## src/rtl/msk_rnd_pkg.sv

```systemverilog
// msk_rnd_pkg
// Shared definitions for the masking randomness feeder: LFSR geometry and
// feedback taps, seed word width, and the feeder FSM state encoding.
package msk_rnd_pkg;

  localparam int LFSR_W = 64;
  localparam int SEED_W = 32;

  // Galois right-shift feedback mask for x^64 + x^63 + x^61 + x^60 + 1.
  // The bit position for a term x^k is k-1, so the taps land on bits 63, 62, 60 and 59.
  localparam logic [LFSR_W-1:0] LFSR_TAPS = 64'hD800_0000_0000_0000;

  typedef enum logic [1:0] {
    UNSEEDED = 2'd0,
    SEED_LO  = 2'd1,
    SEED_HI  = 2'd2,
    RUN      = 2'd3
  } fsm_state_e;

endpackage

```

## src/rtl/msk_lfsr_step.sv

```systemverilog
// msk_lfsr_step
// Combinational STEPS-step unrolled advance of the 64-bit Galois LFSR.
// Ports:
//   state_i  current LFSR state
//   state_o  state after STEPS shifts
//   bits_o   bits shifted out of LFSR bit 0, first shifted bit in bits_o[0]
module msk_lfsr_step
  import msk_rnd_pkg::*;
#(
  parameter int STEPS = 2
) (
  input  logic [LFSR_W-1:0] state_i,
  output logic [LFSR_W-1:0] state_o,
  output logic [STEPS-1:0]  bits_o
);

  logic [LFSR_W-1:0] acc;

  always_comb begin
    acc    = state_i;
    bits_o = '0;
    for (int i = 0; i < STEPS; i++) begin
      bits_o[i] = acc[0];
      acc       = (acc >> 1) ^ (acc[0] ? LFSR_TAPS : '0);
    end
    state_o = acc;
  end

endmodule

```

## src/rtl/msk_rnd_feeder.sv

```systemverilog
// msk_rnd_feeder
// Feeds fresh randomness to NG parallel HPC3 AND gadgets of d shares each.
// A 64-bit Galois LFSR is seeded with two 32-bit beats (low word first) and
// then advanced RW steps per transfer. The bits shifted out form rnd_out.
// Ports:
//   clk, rst_n            clock, synchronous active-low reset
//   seed_in/valid/ready   seed word handshake
//   rnd_out/valid/ready   randomness handshake, one transfer per cycle at most
//   busy                  high whenever the FSM is not in RUN
//   words_out             saturating count of completed transfers
//
// state    | meaning
// UNSEEDED | waiting for the low seed word after reset or a zero seed
// SEED_LO  | waiting for the low seed word after a reseed request
// SEED_HI  | waiting for the high seed word
// RUN      | producing randomness; rnd_valid low only on the priming cycle
module msk_rnd_feeder
  import msk_rnd_pkg::*;
#(
  parameter  int d  = 2,
  parameter  int NG = 1,
  localparam int RW = NG * d * (d - 1)
) (
  input  logic              clk,
  input  logic              rst_n,
  input  logic [SEED_W-1:0] seed_in,
  input  logic              seed_valid,
  output logic              seed_ready,
  output logic [RW-1:0]     rnd_out,
  output logic              rnd_valid,
  input  logic              rnd_ready,
  output logic              busy,
  output logic [31:0]       words_out
);

  fsm_state_e        state_q, state_d;
  logic [LFSR_W-1:0] lfsr_q, lfsr_d;
  logic [RW-1:0]     rnd_q, rnd_d;
  logic              valid_q, valid_d;
  logic [31:0]       words_q, words_d;

  logic [LFSR_W-1:0] lfsr_adv;
  logic [RW-1:0]     bits_adv;
  logic              seed_ready_c;
  logic              xfer;
  logic [LFSR_W-1:0] seed_full;

  msk_lfsr_step #(.STEPS(RW)) u_step (
    .state_i (lfsr_q),
    .state_o (lfsr_adv),
    .bits_o  (bits_adv)
  );

  assign xfer      = valid_q && rnd_ready;
  assign seed_full = {seed_in, lfsr_q[SEED_W-1:0]};

  always_comb begin
    state_d      = state_q;
    lfsr_d       = lfsr_q;
    rnd_d        = rnd_q;
    valid_d      = valid_q;
    words_d      = words_q;
    seed_ready_c = 1'b0;

    case (state_q)
      UNSEEDED, SEED_LO: begin
        seed_ready_c = 1'b1;
        valid_d      = 1'b0;
        rnd_d        = '0;
        if (seed_valid) begin
          lfsr_d  = {lfsr_q[LFSR_W-1:SEED_W], seed_in};
          state_d = SEED_HI;
        end
      end
      SEED_HI: begin
        seed_ready_c = 1'b1;
        if (seed_valid) begin
          lfsr_d  = seed_full;
          // An all-zero state would lock the LFSR, so it is refused.
          state_d = (|seed_full) ? RUN : UNSEEDED;
        end
      end
      RUN: begin
        // Advance either to prime the first word or to replace a consumed one.
        if (!valid_q || xfer) begin
          lfsr_d  = lfsr_adv;
          rnd_d   = bits_adv;
          valid_d = 1'b1;
        end
        if (xfer && (words_q != 32'hFFFF_FFFF)) begin
          words_d = words_q + 32'd1;
        end
        // Reseed request wins: any transfer this cycle still counts, but the
        // output is withdrawn and the beat is left for SEED_LO to accept.
        if (seed_valid) begin
          state_d = SEED_LO;
          valid_d = 1'b0;
          rnd_d   = '0;
        end
      end
      default: begin
        state_d = UNSEEDED;
        valid_d = 1'b0;
        rnd_d   = '0;
      end
    endcase
  end

  always_ff @(posedge clk) begin
    if (!rst_n) begin
      state_q <= UNSEEDED;
      lfsr_q  <= '0;
      rnd_q   <= '0;
      valid_q <= 1'b0;
      words_q <= '0;
    end else begin
      state_q <= state_d;
      lfsr_q  <= lfsr_d;
      rnd_q   <= rnd_d;
      valid_q <= valid_d;
      words_q <= words_d;
    end
  end

  // Gating with rst_n keeps the seed port closed and busy asserted during the
  // reset cycle itself, not just after the reset edge.
  assign seed_ready = rst_n && seed_ready_c;
  assign busy       = !rst_n || (state_q != RUN);
  assign rnd_out    = rnd_q;
  assign rnd_valid  = valid_q;
  assign words_out  = words_q;

endmodule

```

## config.mk

```make
export PLATFORM = ihp-sg13g2
export DESIGN_NAME = msk_rnd_feeder
export DESIGN_NICKNAME = d
export VERILOG_FILES = /design/src/rtl/msk_rnd_pkg.sv /design/src/rtl/msk_lfsr_step.sv /design/src/rtl/msk_rnd_feeder.sv
export SDC_FILE = /design/constraint.sdc
export NUM_CORES = 1
export LEC_CHECK = 0
export BUFFER_PORTS_ARGS = -buffer_cell sg13g2_buf_2
export CAP_MARGIN = 10
export CORE_ASPECT_RATIO = 0.8
export CORE_UTILIZATION = 63
export CTS_CLUSTER_DIAMETER = 100
export DETAILED_ROUTE_END_ITERATION = 12
export GPL_TIMING_DRIVEN = 1
export PLACE_DENSITY_LB_ADDON = 0.3
export SLEW_MARGIN = 5
export SYNTH_ARGS = -nofsm -noshare
export SYNTH_HDL_FRONTEND = slang
export SYNTH_HIERARCHICAL = 1
export SYNTH_SLANG_ARGS = --single-unit
```

## constraint.sdc

```tcl
create_clock -name clk -period 2.55 [get_ports clk]
set_input_delay 0.1275 -clock clk [delete_from_list [all_inputs] [get_ports clk]]
set_output_delay 0.1275 -clock clk [all_outputs]
set_load 0.03 [all_outputs]
```

==> run metrics, run 1 <==
status finished, violations left; failing checks fanout limit; CP peak stage delay 0.41 ns; endpoint type of the worst setup path register; GPL Wtd Cong 0.498; post-synthesis simple-gate area fraction 26.4%; crit start category register; DRT Wirelength 21300 µm; Sw Pwr 0.808 mW; final setup fails 0; DIE WIDTH 179 µm; area leader, netlist dfrbpq_1; clock share of power 34.0%; # IOs 73; compound-cell area share of the yosys netlist 9.15%; Worst Path Max Fanout 8; hold_buf cts 0; max-fanout violation count 1; DP Wirelength 16000 µm; P per Cell Area 345 mW/mm²; Site Rows 30; Crit path arrival time 1.97 ns; clk slew on worst S/H paths 0.03 ns; FMAX 0.559 GHz; Worst Max-Slew Pin Slew 0.383 ns; Synth area leaders dfrbpq_1, mux2_1, buf_1; global-route wire length before repair 33700 µm; Seq cells post-synth 101; # Taps 0; clk root buf buf_8; Post-synth top cells buf_1, dfrbpq_1, nor2_1; synthesized area 0.0105 mm²; placed cell count 798; Post CTS Setup Buffer Count 0; Final min period 1.79 ns; DR vias/cell 6.28; Switching Share 19.1%; sequential area share after synthesis 47.2%; Placeable Area 0.0163 mm²; fin nets 853; first drt pass iteration count 4; CTS tree built; CP required 2.73 ns; CP max-delay cell nand3_1; max-cap viol count 0; fillers 696; Metal3 wire length 8830 µm; antenna-violating nets left 0; Tot GR Track Use 10.9%; maximum clock insertion buffer count 2; hold depth 3; Post-synth top flop dfrbpq_1; layout cell share with drive strength beyond 1 11.5%; Seq pwr share 55.3%; CTS Sinks 101; final setup TNS 0 ns; initial antenna violation count 0; top-count cell post-synth buf_1; final worst clock skew 0.0119 ns; Crit Path Class register to register; cells after synthesis 682; DR vias 5191; WL/cell 25.8 µm; die area 0.0269 mm²; internal power 3.42 mW; overflow left after global routing 0; Metal2 WL 11400 µm; cell-by-cell trace of the critical path nand4_1 > nor4_2 > nand3_1 > nor3_1 > mux2_1; fin. max-slew vios 0; Final Hold Vio Count 0; worst vdd ir 4.97 mV; initial core utilization 64.4%; fin cells 826; Worst-Skew Late Latency 0.30 ns; R2R depth 5; largest family of logic cells by synthesized area simple AND/OR/NAND/NOR gates; Comb pwr share 10.7%; Port Buffers 72; unrepaired setup endpoints after global routing no; initial DRC count 471; Post-Syn Area per Cell 15.4 µm²; register-to-register setup slack 0.76 ns; XOR/XNOR Fraction of Synth Area 0.831%; vias in the first global route 5112; H-Tree Depth 4; antenna cell count 0; WL Metal4 1090 µm; die height 150 µm; Rel. slew slack 84.7%; synth unique cells 31; largest net degree at the start of global routing 17; Area Growth Syn to Fin 16.7%; # resized after CTS 0; Residual DRC 0; YS warnings 4; Hold Crit Class primary input to register; crit share post-route 70.2%; total CTS buffers 17; post-synthesis mux area share 7.79%; Hold WS 0.0711 ns; post-synth top area share 47.2%; Lkg Pwr 329 nW
## critical path, delay by kind of cell, from the launching register on
kind / cells / cell delay, ns
and+or+nand+nor: 4 / 1.24
DFF: 1 / 0.23
muxes: 1 / 0.21
## per-layer routing
layer   vias up  global-route usage [%]  part of all wire [%]
Metal5        -                       0                 0.061
Metal4        4                   0.560                   5.1
Metal3      215                    15.9                    41
Metal2     2399                    28.7                    53
Metal1     2573                       -                     -
## path summary, 6_finish.rpt
kind	startpoint	endpoint
worst max-delay path	words_out[9]$_SDFFE_PN0P_	words_out[24]$_SDFFE_PN0P_
worst min-delay path	seed_valid	state_q[0]$_SDFFE_PN0P_
worst max register to register	words_out[9]$_SDFFE_PN0P_	words_out[24]$_SDFFE_PN0P_
worst min register to register	lfsr_q[52]$_SDFFE_PN0P_	lfsr_q[52]$_SDFFE_PN0P_
## placed cells by master, fill, tap and decap left out, types with 47 or more instances in the layout
cell	instances
buf_1	54
nor3_1	47
buf_2	73
tiehi	101
and2_1	50
nand2_1	49
nor2_1	62
nand3_1	49
a21oi_1	47
dfrbpq_1	101
## layout make-up
class | instances | area [µm²] | share of cell area [%]
multi-input cells | 459 | 4630 | 37.9
clock buffers | 17 | 749 | 6.13
clock inverters | 11 | 59.9 | 0.490
inverters | 10 | 54.4 | 0.445
repair buffers | 127 | 1050 | 8.62
tie cells | 101 | 733 | 5.99
flip-flops and latches | 101 | 4950 | 40.5
## kinds of logic after synthesis
kind of cell | count (synthesis)
XOR/XNOR | 6
AO/OA/AOI/OAI | 98
multiplexers | 45
other | 1
flip-flops | 101
buffers and inverters | 121
AND/OR/NAND/NOR | 310
## through the flow
stage               worst slack (ns)  cell area (µm²)  util [%]  total power, mW
floorplan                       1.10            11200         -             2.69
global placement               0.919            11400      70.2             2.77
detailed placement             0.814            11400      70.2             2.79
CTS                            0.776            12200      75.2             4.23
global route                   0.586            12200      75.2             4.36
finish                         0.760            12200      75.2             4.22
## registers in the layout, indices dropped and copies added (netlist names)
name	cells
lfsr_q	64
rnd_out	2
rnd_valid	1
state_q	2
words_out	32
## power by group through the flow
stage | Sequential [mW] | Combinational, mW | Clock [mW]
detailed placement | 2.35 | 0.433 | 0
global route | 2.34 | 0.497 | 1.52
floorplan | 2.33 | 0.358 | 0
finish | 2.34 | 0.453 | 1.44
CTS | 2.33 | 0.441 | 1.45
global placement | 2.35 | 0.416 | 0
Power figures use the tool's default switching activity.
==> inputs of run 2 (changes only) <==
CORE_UTILIZATION = 59   (was 63)
clock period = 1.65 ns   (was 2.55 ns; I/O delays follow)
==> run metrics, run 2 (synthesized netlist as in run 1, its figures left out) <==
layout cell share with drive strength beyond 1 11.8% (+0.32 points); Residual DRC 0 (unchanged); final setup TNS 0 ns (unchanged); # Taps 0 (unchanged); maximum clock insertion buffer count 2 (unchanged); post-layout worst setup margin 0.126 ns (-0.634 ns); endpoint type of the worst setup path register; delay-heaviest family, CP simple AND/OR/NAND/NOR gates; Worst Path Max Fanout 5 (-3); clock share of power 33.8% (-0.2 points); overflow left after global routing 0 (unchanged); status finished, violations left; crit start category register; final worst clock skew 0.00384 ns (-0.00803 ns); crit share post-route 92.4% (+22 points); FMAX 0.656 GHz (+17%); DRT Wirelength 20800 µm (-2.4%); internal power 5.29 mW (+55%); Sw Pwr 1.24 mW (+53%); Most common cell on crit path nand4_1; final core occ 71.3% (-3.8 points); final setup fails 0 (unchanged); Final Hold Vio Count 0 (unchanged); fin nets 873 (+2.3%); clk slew on worst S/H paths 0.03 ns (about the same); die area 0.0284 mm² (+5.3%); sequential cell area 0.00495 mm² (unchanged); antenna-violating nets left 0 (unchanged); CP required 1.83 ns (-0.90 ns); max-cap viol count 0 (unchanged); Crit Path Class register to register; Worst Max-Slew Pin Slew 0.474 ns (+0.0910 ns); global-route wire length before repair 33300 µm (-1.2%); DIE WIDTH 184 µm (+2.7%); initial DRC count 336 (-29%); unrepaired setup endpoints after global routing no; Comb pwr share 10.9% (+0.2 points); Worst-Skew Late Latency 0.30 ns (about the same); Seq pwr share 55.3% (about the same); Port Buffers 72 (unchanged); DR vias 5147 (-0.85%); Site Rows 31 (+3.3%); CTS Sinks 101 (unchanged); largest net degree at the start of global routing 17 (unchanged); Metal3 wire length 9140 µm (+3.5%); antenna cell count 0 (unchanged); H-Tree Depth 4 (unchanged); highest-count cells in the layout ignoring fill and taps dfrbpq_1, tiehi, buf_2; Metal2 WL 10800 µm (-5.3%); first drt pass iteration count 4 (unchanged); Hold Crit Class primary input to register; # IOs 73 (unchanged); Rel. slew slack 81.1% (-3.6 points); WL/cell 24.6 µm (-4.7%); max-fanout violation count 1 (unchanged); DP Wirelength 16200 µm (+1.3%); Area Growth Syn to Fin 18.3%; total CTS buffers 17 (unchanged); vias in the first global route 5145 (+0.65%); dpl ws 0.0994 ns (-0.715 ns); CP max-delay cell and4_1; fin. max-slew vios 0 (unchanged); CTS tree built; die height 154 µm (+2.6%); Lkg Pwr 382 nW (+16%); Buf+Inv Stages, Crit Path 2 (+2); Top reg by flops lfsr_q; Highest Signal Layer Metal4; fillers 803 (+15%); Placeable Area 0.0174 mm² (+6.8%); Power Total 6.53 mW (+55%); area of the multi-input gates 0.00463 mm² (unchanged); number of flip-flops in the largest register 64 (unchanged); Final min period 1.52 ns (-0.266 ns); initial core utilization 60.3% (-4.1 points); DR vias/cell 6.08 (-3.2%); Crit path arrival time 1.71 ns (-0.26 ns); GPL Wtd Cong 0.513 (+3.0%); initial antenna violation count 0 (unchanged); clk root buf buf_8; WL Metal4 888 µm (-19%); worst vdd ir 7.65 mV (+54%); Switching Share 18.9% (-0.21 points); cell-by-cell trace of the critical path nand4_1 > buf_2 > nor4_2 > buf_1 > and4_1 > nand4_1 > mux2_1; CP peak stage delay 0.23 ns (-0.18 ns); failing checks fanout limit; Tot GR Track Use 10.1% (-0.79 points); P per Cell Area 527 mW/mm² (+52%)
run 2: cell count changes in the layout (fill, tap and decap cells not counted):
cell	previous run	this run
buf_1	54	68
buf_2	73	77
buf_4	0	1
dlygate4sd3_1	0	1
run 2: path summary, 6_finish.rpt:
kind,from,endpoint,slack (ns),depth (start not counted)
setup / recovery,words_out[8]$_SDFFE_PN0P_,words_out[22]$_SDFFE_PN0P_,0.13,7
hold / removal,seed_valid,state_q[0]$_SDFFE_PN0P_,0.02,3
setup reg to reg,words_out[8]$_SDFFE_PN0P_,words_out[22]$_SDFFE_PN0P_,0.13,7
hold reg to reg,lfsr_q[53]$_SDFFE_PN0P_,lfsr_q[53]$_SDFFE_PN0P_,0.29,2
run 2: worst reg2reg max path, delay by kind of cell (launching register included):
family / cells / stage delay, ns
DFF: 1 / 0.22
and+or+nand+nor: 4 / 0.75
muxes: 1 / 0.17
buffers and inverters: 2 / 0.27
run 2: repair_timing:
item / CTS / global route
endpoints found under the setup margin: 0 / 6
setup buffers: 0 / 4
hold buffers: 1 / 0
hold endpoints to repair: 1 / 0
gates resized for setup: 0 / 0
run 2: layout make-up:
type	count	share of cell area, %
sequential	101	39.9
multi-input combinational	459	37.4
timing repair buffer	147	9.86
clock buffer	17	6.04
tie	101	5.91
clock inverter	11	0.483
inverter	10	0.439
run 2: power by group through the flow:
stage / clock, mW / combinational [mW] / sequential [mW]
final: 2.21 / 0.711 / 3.61
after detailed placement: 0 / 0.690 / 3.64
after floorplan: 0 / 0.553 / 3.60
after global routing: 2.34 / 0.784 / 3.62
after CTS: 2.24 / 0.697 / 3.61
after global placement: 0 / 0.667 / 3.63
run 2: routing by layer:
layer   global-route usage, %  vias to the layer above
Metal5                      0                        -
Metal4                      0                        0
Metal3                   15.8                      166
Metal2                   25.8                     2361
Metal1                      -                     2620
run 2: through the flow:
step	hold WS, ns	cell area, µm²	instances
floorplan	0.271	11200	782
global placement	0.277	11500	813
detailed placement	0.280	11500	813
CTS	0.00378	12400	842
global route	0.00576	12400	846
finish	0.0179	12400	846
